<file path="src/rtl/div_recon_mul.sv">
// ---------------------------------------------------------------------------
// div_recon_mul
//
// Sequential shift-add reconstruction multiplier. It rebuilds the dividend of
// a 16/8 array divider as p = q*y + r and flags whether it equals x_ref.
//
// The low APPROX_COLS accumulator columns can optionally be approximated the
// way the dividers approximate their low-order cells. Partial-product bits
// below that column are dropped, and no carry leaves the masked region. The
// final remainder add is always exact.
//
// Parameters
//   APPROX_COLS : 0..4, number of pass-through LSB columns (0 = exact)
//
// Ports
//   clk        : single clock, rising edge
//   rst        : asynchronous, active-high reset
//   in_valid   : operand set valid
//   in_ready   : block can accept operands (IDLE only)
//   q          : 8-bit quotient (multiplier)
//   y          : 8-bit divisor (multiplicand)
//   r          : 8-bit remainder (added exactly)
//   x_ref      : 16-bit original dividend for the comparison
//   out_valid  : result valid, held until out_ready
//   out_ready  : downstream accepts the result
//   p          : 16-bit reconstructed dividend
//   match      : p == x_ref, meaningful while out_valid is high
// ---------------------------------------------------------------------------
module div_recon_mul #(
    parameter int APPROX_COLS = 0
) (
    input  logic        clk,
    input  logic        rst,
    input  logic        in_valid,
    output logic        in_ready,
    input  logic [7:0]  q,
    input  logic [7:0]  y,
    input  logic [7:0]  r,
    input  logic [15:0] x_ref,
    output logic        out_valid,
    input  logic        out_ready,
    output logic [15:0] p,
    output logic        match
);

    typedef enum logic [1:0] {
        IDLE = 2'd0,
        MUL  = 2'd1,
        ADDR = 2'd2,
        DONE = 2'd3
    } state_t;

    // Columns at or above APPROX_COLS take part in the partial-product add.
    localparam logic [15:0] COL_MASK = 16'hFFFF << APPROX_COLS;

    // Column-masked add. The masked operands have zero low bits, so the
    // upper sum cannot receive a carry from the pass-through columns. The
    // pass-through columns keep the accumulator's own bits.
    function automatic logic [15:0] masked_add(input logic [15:0] acc_v,
                                               input logic [15:0] pp_v);
        logic [15:0] hi_sum;
        hi_sum     = (acc_v & COL_MASK) + (pp_v & COL_MASK);
        masked_add = (hi_sum & COL_MASK) | (acc_v & ~COL_MASK);
    endfunction

    state_t      state_r;
    state_t      state_s;

    logic [7:0]  q_r;
    logic [7:0]  y_r;
    logic [7:0]  r_r;
    logic [15:0] x_ref_r;
    logic [15:0] acc_r;
    logic [2:0]  cnt_r;
    logic [15:0] p_r;
    logic        match_r;
    logic        out_valid_r;

    logic [15:0] pp_s;
    logic [15:0] final_sum_s;

    // Partial product for the current multiplier bit and the exact final sum.
    always_comb begin
        pp_s        = 16'h0000;
        final_sum_s = acc_r + {8'h00, r_r};
        if (q_r[cnt_r]) begin
            pp_s = {8'h00, y_r} << cnt_r;
        end else begin
            pp_s = 16'h0000;
        end
    end

    // State register.
    always_ff @(posedge clk or posedge rst) begin
        if (rst) begin
            state_r <= IDLE;
        end else begin
            state_r <= state_s;
        end
    end

    // Next-state decode.
    always_comb begin
        state_s = state_r;
        case (state_r)
            IDLE: begin
                if (in_valid) begin
                    state_s = MUL;
                end else begin
                    state_s = IDLE;
                end
            end
            MUL: begin
                if (cnt_r == 3'd7) begin
                    state_s = ADDR;
                end else begin
                    state_s = MUL;
                end
            end
            ADDR: begin
                state_s = DONE;
            end
            DONE: begin
                if (out_ready) begin
                    state_s = IDLE;
                end else begin
                    state_s = DONE;
                end
            end
            default: begin
                state_s = IDLE;
            end
        endcase
    end

    // Operand capture, accumulation and registered result.
    always_ff @(posedge clk or posedge rst) begin
        if (rst) begin
            q_r         <= 8'h00;
            y_r         <= 8'h00;
            r_r         <= 8'h00;
            x_ref_r     <= 16'h0000;
            acc_r       <= 16'h0000;
            cnt_r       <= 3'd0;
            p_r         <= 16'h0000;
            match_r     <= 1'b0;
            out_valid_r <= 1'b0;
        end else begin
            case (state_r)
                IDLE: begin
                    if (in_valid) begin
                        q_r     <= q;
                        y_r     <= y;
                        r_r     <= r;
                        x_ref_r <= x_ref;
                        acc_r   <= 16'h0000;
                        cnt_r   <= 3'd0;
                    end
                end
                MUL: begin
                    acc_r <= masked_add(acc_r, pp_s);
                    // Wraps back to 0 after the last bit.
                    cnt_r <= cnt_r + 3'd1;
                end
                ADDR: begin
                    acc_r       <= final_sum_s;
                    p_r         <= final_sum_s;
                    match_r     <= (final_sum_s == x_ref_r);
                    out_valid_r <= 1'b1;
                end
                DONE: begin
                    if (out_ready) begin
                        out_valid_r <= 1'b0;
                    end
                end
                default: begin
                    out_valid_r <= 1'b0;
                end
            endcase
        end
    end

    assign in_ready  = (state_r == IDLE);
    assign out_valid = out_valid_r;
    assign p         = p_r;
    assign match     = match_r;

endmodule
</file>
<file path="config.mk">
export PLATFORM = asap7
export DESIGN_NAME = div_recon_mul
export DESIGN_NICKNAME = d
export VERILOG_FILES = /design/src/rtl/div_recon_mul.sv
export SDC_FILE = /design/constraint.sdc
export NUM_CORES = 1
export LEC_CHECK = 0
export ABC_AREA = 1
export BUFFER_PORTS_ARGS = -buffer_cell BUFx2_ASAP7_75t_R
export CAP_MARGIN = 20
export CORE_MARGIN = 1
export CORE_UTILIZATION = 60
export CORNER = BC
export CTS_CLUSTER_SIZE = 30
export DETAILED_ROUTE_END_ITERATION = 12
export PLACE_DENSITY = 0.91
export SLEW_MARGIN = 20
export SYNTH_ARGS = -nofsm -noshare
export SYNTH_HDL_FRONTEND = slang
export SYNTH_SLANG_ARGS = --single-unit
</file>
<file path="constraint.sdc">
# times in ps, capacitances in fF
create_clock -name clk -period 380 [get_ports clk]
set_input_delay 76 -clock clk [delete_from_list [all_inputs] [get_ports clk]]
set_output_delay 76 -clock clk [all_outputs]
set_load 2 [all_outputs]
</file>
## Yosys cells after proc, flatten, opt, wreduce, memory -nomap -nowiden

Cells that the tools add are included.

| operators by class | value |
|---|---|
| add/subtract/negate cells | 3 |
| multiply operators | 0 |
| div/mod/pow operators | 0 |
| order comparisons | 1 |
| equality and inequality tests | 7 |
| shifts and indexed selects | 1 |
| multiplexer cells | 13 |
| bitwise operators | 0 |
| reduce and logical (&&, ||, !) cells | 8 |

Operators by type and width:

| operator | count |
|---|---|
| one-hot mux 16 bit (3 select lines) | 1 |
| two-way mux 16 bit | 2 |
| adder 16 bit | 1 |
| adder 16 x 8 -> 16 bit | 1 |
| equality test 16 bit | 1 |
| << shifter 8 x 3 -> 16 bit | 1 |
| one-hot mux 2 bit (4 select lines) | 1 |
| AND reduction 2 bit | 4 |
| one-hot mux 3 bit (2 select lines) | 1 |
| equality test 2 bit, second input constant | 2 |
| less-than comparator 3 x 4 -> 1 bit, second input constant | 1 |
| two-way mux 2 bit | 2 |
| != test 2 bit, second input constant | 2 |
| nonzero test 2 bit | 2 |
| adder 3 x 1 -> 3 bit, second input constant | 1 |
| binary-select mux 1 bit (select 3 bit) | 1 |
| equality test 3 bit, second input constant | 1 |
| two-way mux 1 bit | 3 |
| two-way mux 3 bit | 1 |
| nonzero test 3 bit | 1 |
| equality test 2 x 1 -> 1 bit, second input constant | 1 |
| logical NOT 2 bit | 1 |
| one-hot mux 1 bit (2 select lines) | 1 |

| storage, ports and cells | value |
|---|---|
| bits in registers | 79 |
| latch bits | 0 |
| bits in writable memories | 0 |
| ROM bits | 0 |
| memories | 0 |

## Longest topological paths before layout

Gate-level depths: netlist of run 1.

| depth | value |
|---|---|
| depth after elaboration | 5 |
| mapped depth | 17 |
| mapped depth without buffers | 16 |

## Worst setup path before layout of run 1

OpenSTA, ideal clock, no wires.

| timing path | value |
|---|---|
| kind | flip-flop to flip-flop |
| start | register cnt_r[0] |
| end | register acc_r[10] |
| arrival | 288.6 ps |
| required time | 365.1 ps |
| slack | 76.4 ps |
| stages on the path, launching flop included | 16 |
| path buffers | 0 |
| clock period less this slack | 303.6 ps |
| path through | DFFASRHQNx1 INVx2 NOR2x1 NOR2x1 AOI21x1 NAND2x1 NOR2x1 FAx1 INVx1 NAND3x1 AOI21x1 AOI21x1 OA21x2 XNOR2x1 AOI21x1 NAND2x2 |

| between the ends | value |
|---|---|
| word-level cells in the longest chain between the ends | 5 |
| elaborated cells between the ends (all ways) | 6 |

RTL lines:

| what | RTL line | RTL |
|---|---|---|
| start: declaration | 74 | `logic [2:0] cnt_r;` |
| start signal: assignment | 163 | `cnt_r <= cnt_r + 3'd1;` |
| binary-select mux 1 bit (select 3 bit) | 86 | `if (q_r[cnt_r]) begin` |
| two-way mux 1 bit (not written as such) | 86 |  |
| two-way mux 16 bit (*) | 86 |  |
| adder 16 bit (*) | 62 | `hi_sum = (acc_v & COL_MASK) + (pp_v & COL_MASK);` |
| one-hot mux 16 bit (3 select lines) (*) | 149 | `case (state_r)` |
| end signal: assignment | 161 | `acc_r <= masked_add(acc_r, pp_s);` |
| end signal: assignment | 166 | `acc_r <= final_sum_s;` |
| end: declaration | 73 | `logic [15:0] acc_r;` |

Every way passes the cells marked *; elsewhere a longest branch is shown, timed or not. The select of a mux whose other input is x is not followed.
A chain may end at the register's enable or synchronous reset.

## Worst setup path after layout of run 1

Same ends and word-level chain as after synthesis.

==> impl_metrics.tcl, run 1 <==
set metrics [dict create \
    status "completed" \
    power.total_uw 2800 \
    reg2reg_from "cnt_r[0]" \
    clock_latency_ps 49 \
    vias_per_cell 6.76 \
    row_count 46 \
    boundaryPins 63 \
    io_buffers 62 \
    final_common_cell "NOR2x1" \
    clock-root-buffer "BUFx4" \
    timing.final.crit_share 0.929 \
    clk_pin_slew_ps 20 \
    cts_buffer_depth 2 \
    final_core_util 0.682 \
    worst_pin_slew_ps 124 \
    vias 6789 \
    grt_max_degree 80 \
    place_hpwl_mm 1.40 \
    final_cell_mix "NOR2x1, INVx1, NAND2x1" \
    crit_family "simple AND/OR/NAND/NOR gates" \
    ys_seq_elements 79 \
    worstPathArrival_ps 388 \
    synth_cell_types 37 \
    skew_ps 3.49 \
    hold_start "x_ref[6]" \
    rsz0062_at_grt "no" \
    final_antenna_net_count 0 \
    grt_pass1_wl_mm 2.88 \
    cpMostUsedCell "AOI21x1" \
    holdPathStages 2 \
    core-area_sq_um 158 \
    relSlewSlack 0.611 \
    syn_avg_cell_area_sq_um 0.125 \
    postCtsHoldBufs 0 \
    setup_viol 0 \
    overflow 0 \
    numCtsBuffers 9 \
    drive_gt1_frac 0.197 \
    r2r-end "acc_r[10]" \
    cts_tree "done" \
    grt_pass1_vias 6309 \
    post-synth-top-area-fraction 0.308 \
    nets 955 \
    die_x_um 14.7 \
    routed_wl_mm 1.73 \
    pwr_density_cell_mw_per_mm2 26100 \
    drc 0 \
    firstDrtPassIters 3 \
    min_to "x_ref_r[6]" \
    gp_congestion 0.577 \
    maxCapViolations 0 \
    rrSetupSlack_ps 27 \
    hp-class "in2reg" \
    path_buf_inv 2 \
    ir_worst_vdd_mv 6.24 \
    timing_max_transition_violations_final 0 \
    register_area_sq_um 29.9 \
    critPathKind "reg2reg" \
    die_area_sq_um 217 \
    rr_worst_depth 14 \
    yosysWarnings 1 \
    required_ps 415 \
    routedWlPerCell_um 1.72 \
    first_iter_violations 118 \
    seq_area_frac_synth 0.308 \
    postCtsSetupRepairBufs 0 \
    hold_viol 0 \
    setup_tns_ps 0 \
    synthCells 780 \
    fillCellCount 841 \
    grt_use_total 0.102 \
    initial_core_util 0.616 \
    slowest_delay_ps 48 \
    synth_top_area_cell "DFFASRHQNx1" \
    num_antenna_cells 0 \
    end_kind "flop" \
    cts_sinks 79 \
    fin_crit_ps 353 \
    cpMaxStageDelayCell "DFFASRHQNx1" \
    leakage_uw 0.0561 \
    area_growth_pct 10.6 \
    fmax_ghz 2.83 \
    crit_chain "BUFx3 > NOR2x1 > INVx1 > AOI21x1 > OAI21x1 > NAND2x2 > NAND3x1 > NAND2x1 > NOR2x1 > AOI21x1 > OA21x2 > XNOR2x1 > AOI21x1 > NAND2x2" \
    netlist_area_sq_um 97.2 \
    die_h_um 14.7 \
    critPathMaxFanout 29 \
    crit_path_start_kind "flop" \
    ctsHtreeMaxLevel 3 \
    cts_resized 0 \
    netlist_top_cells_area "DFFASRHQNx1, AOI21x1, NOR2x1, NAND2x1, AO21x1" \
    multiInputGateArea_sq_um 59.5 \
]
==> worst max path at each step <==
stage                   from        end  slack, ps  cells after the start
floorplan           cnt_r[0]  acc_r[10]         76                     15
global placement    cnt_r[0]  acc_r[10]         43                     14
detailed placement  cnt_r[0]  acc_r[10]         33                     14
CTS                 cnt_r[0]  acc_r[10]         30                     14
global route        cnt_r[0]  acc_r[10]         16                     14
finish              cnt_r[0]  acc_r[10]         27                     14
==> flip-flops by register name, indices dropped and copies added (netlist names) <==
signal and count:
r_r 8, acc_r 16, out_valid 1, cnt_r 3, state_r 2, q_r 8
p 16, y_r 8, x_ref_r 16, match 1
==> per-layer routing <==
layer  vias up  routed length, um  GRT usage
M6           0                  0          0
M1        2659                  -          -
M3         367                897      0.217
M2        3717                625      0.232
M5           0                 48     0.0278
M7           -                  0          0
M4          46                158     0.0215
==> per-stage QoR <==
stage / hold WS (ps) / area, sq um / worst slack, ps / std cells
after global routing: 34.5 / 107 / 16.2 / 1005
final: 37.3 / 107 / 27.1 / 1005
after global placement: 46.3 / 106 / 42.8 / 990
after detailed placement: 47.3 / 106 / 33.1 / 990
after floorplan: 44.1 / 101 / 76.4 / 858
after CTS: 36.6 / 107 / 30.3 / 1005
==> cells in the mapped netlist (all sizes together) <==
cell / count
AND2: 23
AND3: 15
AND4: 2
AO21: 78
AO221: 1
AO31: 1
AO32: 3
AOI21: 85
BUF: 31
DFFASRHQN: 79
FA: 2
INV: 107
MAJ: 2
NAND2: 105
NAND3: 15
NOR2: 117
NOR3: 9
OA21: 7
OAI21: 53
OR2: 6
OR3: 1
OR4: 1
TIEHI: 1
XNOR2: 13
XOR2: 23
==> cells by family (layout without fill, tap and decap cells) <==
logic type | Yosys count | count (layout) | share of synthesized area
flip-flops | 79 | 79 | 0.308
XOR/XNOR | 36 | 36 | 0.0596
AO/OA/AOI/OAI | 228 | 228 | 0.251
other | 1 | 79 | 0.000450
buffers and inverters | 138 | 193 | 0.0792
AND/OR/NAND/NOR | 294 | 294 | 0.295
adder cells (fa/ha/maj) | 4 | 4 | 0.00690
==> final cells by class <==
cell class | count | area share
Clock buffer | 11 | 0.0109
Tap cell | 92 | 0.0250
Sequential cell | 79 | 0.279
Timing Repair Buffer | 71 | 0.0505
Tie cell | 79 | 0.0322
Inverter | 107 | 0.0440
Clock inverter | 4 | 0.00529
Multi-Input combinational cell | 562 | 0.554
==> power breakdown <==
group | total [uW] | switching [uW] | leakage [uW] | internal (uW)
sequential | 676 | 171 | 0.00886 | 505
combinational | 1930 | 1130 | 0.0461 | 802
clock | 193 | 115 | 0.00115 | 78.8
Note: power is estimated with default switching activity, not from simulation.
==> run 2, diff against run 1 <==
--- a/config.mk
+++ b/config.mk
@@ -7,13 +7,14 @@
 export LEC_CHECK = 0
 export ABC_AREA = 1
 export BUFFER_PORTS_ARGS = -buffer_cell BUFx2_ASAP7_75t_R
-export CAP_MARGIN = 20
+export CELL_PAD_IN_SITES_DETAIL_PLACEMENT = 1
+export CELL_PAD_IN_SITES_GLOBAL_PLACEMENT = 2
 export CORE_MARGIN = 1
-export CORE_UTILIZATION = 60
+export CORE_UTILIZATION = 40
 export CORNER = BC
 export CTS_CLUSTER_SIZE = 30
 export DETAILED_ROUTE_END_ITERATION = 12
-export PLACE_DENSITY = 0.91
+export PLACE_DENSITY = 0.92
 export SLEW_MARGIN = 20
 export SYNTH_ARGS = -nofsm -noshare
 export SYNTH_HDL_FRONTEND = slang
==> run 2 against run 1 <==
Routed wire length rose by 17%; hold slack worse by 2.5 ps; first-iteration DRC count increased by 9.3%; clock power is 13% higher; sequential share of layout area down 0.27 points; critical path depth did not move; utilization shrank 23 points; fmax up 4.2%; register-to-register slack improved by 14 ps; die area is 43% higher; critical path type unchanged; critical endpoint unchanged.
==> impl_metrics.tcl, run 2 (same netlist as run 1, synthesis figures left out) <==
set metrics [dict create \
    boundaryPins 63 \
    endpoint "acc_r[10]" \
    cts_buffer_depth 2 \
    firstDrtPassIters 3 \
    place_hpwl_mm 1.64 \
    m2_length_um 793 \
    area_growth_pct 11.7 \
    required_ps 418 \
    clock_latency_ps 50 \
    fin_crit_ps 339 \
    relSlewSlack 0.566 \
    postCtsHoldBufs 0 \
    die_area_sq_um 309 \
    final_common_cell "NOR2x1" \
    rsz0062_at_grt "no" \
    skew_ps 4.51 \
    clock-root-buffer "BUFx4" \
    r2r-end "acc_r[10]" \
    row_count 57 \
    worst_pin_slew_ps 139 \
    m4WireLength_um 110 \
    rr_worst_depth 14 \
    fillCellCount 1628 \
    setup_viol 0 \
    cts_sinks 79 \
    vias_per_cell 6.61 \
    timing_max_transition_violations_final 0 \
    drc 0 \
    crit_path_start_kind "flop" \
    first_iter_violations 129 \
    rrSetupSlack_ps 41 \
    core-area_sq_um 239 \
    worstPathArrival_ps 376 \
    critPathKind "reg2reg" \
    pwr_density_cell_mw_per_mm2 26300 \
    drive_gt1_frac 0.200 \
    path_buf_inv 2 \
    slowest_delay_ps 51 \
    clk_pin_slew_ps 23 \
    reg2reg_from "cnt_r[0]" \
    numCtsBuffers 9 \
    cpMostUsedCell "AOI21x1" \
    grt_pass1_wl_mm 3.27 \
    timing.final.crit_share 0.891 \
    final_antenna_net_count 0 \
    grt_max_degree 41 \
    holdPathStages 2 \
    io_buffers 62 \
    hold_viol 0 \
    final_area_sq_um 109 \
    crit_chain "BUFx6f > NOR2x2 > INVx1 > AOI21x1 > OAI21x1 > NAND2x2 > NAND3x1 > NAND2x1 > NOR2x1 > AOI21x1 > OA21x2 > XNOR2x1 > AOI21x1 > NAND2x2" \
    final_cell_mix "NOR2x1, INVx1, NAND2x1" \
    die_x_um 17.6 \
    fmax_ghz 2.95 \
    critPathMaxFanout 29 \
    multiInputGateArea_sq_um 59.5 \
    vias 6812 \
    num_antenna_cells 0 \
    leakage_uw 0.0564 \
    die_h_um 17.6 \
    maxCapViolations 0 \
    routed_wl_mm 2.02 \
    ir_worst_vdd_mv 6.08 \
    end_kind "flop" \
    overflow 0 \
    status "completed" \
    top_layer "M5" \
    placed_cell_area_sq_um 107 \
    cpMaxStageDelayCell "DFFASRHQNx1" \
    crit_family "simple AND/OR/NAND/NOR gates" \
    initial_core_util 0.406 \
    nets 957 \
    path_depth 14 \
    postCtsSetupRepairBufs 0 \
    register_area_sq_um 29.9 \
    gp_congestion 0.591 \
    routedWlPerCell_um 1.96 \
    hp-class "in2reg" \
    route.m3.wl_mm 1.07 \
    ctsHtreeMaxLevel 3 \
    cts_resized 0 \
    grt_use_total 0.0829 \
    grt_pass1_vias 6740 \
    setup_tns_ps 0 \
    crit_start "cnt_r[0]" \
    cts_tree "done" \
]
[run 2: layout make-up]
| type | count | area share |
|---|---|---|
| tie | 79 | 0.0318 |
| clock buffer | 10 | 0.0101 |
| clock inverter | 6 | 0.00766 |
| timing repair buffer | 73 | 0.0521 |
| multi-input combinational | 562 | 0.548 |
| sequential | 79 | 0.276 |
| tap | 114 | 0.0306 |
| inverter | 107 | 0.0435 |
[run 2: worst min path at each step]
stage,to,start,slack [ps]
after floorplan,acc_r[2],acc_r[2],44
after global placement,out_valid,out_valid,46
after detailed placement,p[15],p[15],48
after CTS,r_r[0],r[0],33
after global routing,r_r[0],r[0],31
final,x_ref_r[8],x_ref[8],35
[run 2: power by group]
group          switching [uW]  total, uW  internal [uW]
registers                 172        676            504
logic                    1150       1960            808
clock network             136        218           81.8
[run 2: per-layer routing]
| layer | track usage | vias up |
|---|---|---|
| M1 | - | 2664 |
| M2 | 0.185 | 3874 |
| M3 | 0.181 | 221 |
| M4 | 0.0172 | 53 |
| M5 | 0.0183 | 0 |
| M6 | 0 | 0 |
| M7 | 0 | - |
[run 2: metrics by stage]
stage	utilization	instances	hold WS (ps)	setup WS [ps]	power, uW
3_3_place_gp	0.445	1014	45.7	55.4	2630
4_1_cts	0.453	1030	33.3	46.4	2870
2_1_floorplan	-	858	44.1	76.4	2480
6_report	0.453	1030	34.9	41.3	2850
3_5_place_dp	0.445	1014	47.6	50.0	2650
5_1_grt	0.453	1030	31.3	26.5	2970
==> run 3, diff against run 2 <==
==> constraint.sdc (replaced) <==
# times in ps, capacitances in fF
create_clock -name clk -period 346 [get_ports clk]
set_input_delay 69.2 -clock clk [delete_from_list [all_inputs] [get_ports clk]]
set_output_delay 69.2 -clock clk [all_outputs]
set_load 2 [all_outputs]
==> run 3 against run 2 <==
Clock-buffer cell count rose by 1; worst setup slack got worse by 23 ps; critical path depth rose by 2; total power rose by 12%; final cell count rose by 1.1%; fmax rose by 3.4%; non-clock buffer count rose by 11; hold slack got worse by 5.3 ps; combinational power rose by 13%; largest cell class unchanged.
==> impl_metrics.tcl, run 3 (same netlist as run 1, synthesis figures left out) <==
set metrics [dict create \
    status "completed" \
    grt_max_degree 49 \
    grt_pass1_vias 6746 \
    worst_pin_slew_ps 115 \
    rr_worst_depth 16 \
    required_ps 382 \
    clock_latency_ps 50 \
    dp_cells 1018 \
    leakage_uw 0.0574 \
    area_growth_pct 12.9 \
    reg2reg_from "cnt_r[0]" \
    setup_viol 0 \
    drive_gt1_frac 0.209 \
    cpMaxStageDelayCell "DFFASRHQNx1" \
    r2r-end "acc_r[15]" \
    overflow 0 \
    final_cell_mix "NOR2x1, INVx1, NAND2x1" \
    io_buffers 62 \
    grt_use_total 0.0823 \
    die_area_sq_um 309 \
    worstPathArrival_ps 364 \
    clock-root-buffer "BUFx4" \
    drc 0 \
    crit_path_start_kind "flop" \
    critPathKind "reg2reg" \
    crit_chain "BUFx6f > NOR2x2 > INVx1 > AOI21x1 > OAI21x1 > NAND2x2 > BUFx3 > NAND2x1 > XOR2x2 > NAND2x1 > NOR3x1 > NAND2x1 > NAND2x1 > AOI21x1 > AOI21x1 > NAND2x1" \
    core-area_sq_um 239 \
    clk_pin_slew_ps 21 \
    critPathMaxFanout 25 \
    final_antenna_net_count 0 \
    pwr_density_cell_mw_per_mm2 29200 \
    rsz0062_at_grt "no" \
    vias 6822 \
    row_count 57 \
    power.total_uw 3200 \
    boundaryPins 63 \
    ir_worst_vdd_mv 6.14 \
    num_antenna_cells 0 \
    firstDrtPassIters 4 \
    nets 968 \
    fin_crit_ps 328 \
    place_hpwl_mm 1.63 \
    timing.final.crit_share 0.947 \
    initial_core_util 0.406 \
    skew_ps 3.83 \
    final_common_cell "NOR2x1" \
    vias_per_cell 6.55 \
    slowest_delay_ps 53 \
    gp_congestion 0.599 \
    die_x_um 17.6 \
    grt_pass1_wl_mm 3.27 \
    placed_cell_area_sq_um 107 \
    cpMostUsedCell "NAND2x1" \
    hold_viol 0 \
    timing_max_transition_violations_final 0 \
    numCtsBuffers 9 \
    routed_wl_mm 2.02 \
    cts_resized 0 \
    hp-class "in2reg" \
    cts_buffer_depth 2 \
    first_iter_violations 153 \
    relSlewSlack 0.640 \
    setup_tns_ps 0 \
    rrSetupSlack_ps 18 \
    fmax_ghz 3.05 \
    routedWlPerCell_um 1.94 \
    cts_sinks 79 \
    holdPathStages 2 \
    min_to "y_r[3]" \
    end_kind "flop" \
    cts_tree "done" \
    hold_start "y[3]" \
    finalNonFillerCells 1041 \
    maxCapViolations 0 \
    ctsHtreeMaxLevel 3 \
    die_h_um 17.6 \
    final_area_sq_um 110 \
]
==> run 3: changes by cell type in the layout (fill, tap and decap cells not counted), sizes merged <==
cell  delta
BUF     +12
INV      -1
==> run 3: layout make-up <==
type                    count  area (sq um)
flip-flops and latches     79          29.9
fillers                  1623           130
tie cells                  79          3.46
multi-input cells         562          59.5
clock inverters             5         0.700
repair buffers             84          6.79
well taps                 114          3.32
inverters                 107          4.72
clock buffers              11          1.22
==> run 3: critical path, delay by kind of cell (launching register included) <==
family | cells | cell delay [ps]
XOR/XNOR | 1 | 26
buffers and inverters | 3 | 58
flip-flops | 1 | 53
AO/OA/AOI/OAI | 4 | 48
AND/OR/NAND/NOR | 8 | 119
==> run 3: per-layer routing <==
metal | up-vias | wire, um | track usage
M7 | - | 0 | 0
M6 | 0 | 0 | 0
M5 | 0 | 61 | 0.0212
M4 | 55 | 90 | 0.0132
M3 | 225 | 1060 | 0.180
M2 | 3856 | 807 | 0.184
M1 | 2686 | - | -
==> run 3: how the worst max path moves through the flow <==
stage          depth (start not counted)  slack (ps)         to  startpoint
2_1_floorplan                         15          42  acc_r[10]    cnt_r[0]
3_3_place_gp                          14          24  acc_r[10]    cnt_r[0]
5_1_grt                               15           1  acc_r[10]    cnt_r[0]
3_5_place_dp                          14          18  acc_r[10]    cnt_r[0]
4_1_cts                               14          12  acc_r[10]    cnt_r[0]
6_report                              16          18  acc_r[15]    cnt_r[0]
==> run 3: timing repair <==
item                                    CTS  global route
endpoints found under the setup margin    0             2
endpoints found under the hold margin     0             0
setup buffers                             0             7
hold buffers                              0             0
==> run 3: report_power, final <==
part	internal (uW)	switching, uW
combinational	943	1280
sequential	554	183
clock	96.8	140
total	1590	1600
==> run 3: through the flow <==
step | util | hold WS, ps | worst slack [ps]
after detailed placement | 0.447 | 47.3 | 17.9
after global routing | 0.458 | 25.5 | 1.16
after CTS | 0.455 | 27.3 | 12.3
after global placement | 0.447 | 47.6 | 24.0
after floorplan | - | 44.1 | 42.4
final | 0.458 | 29.5 | 18.3
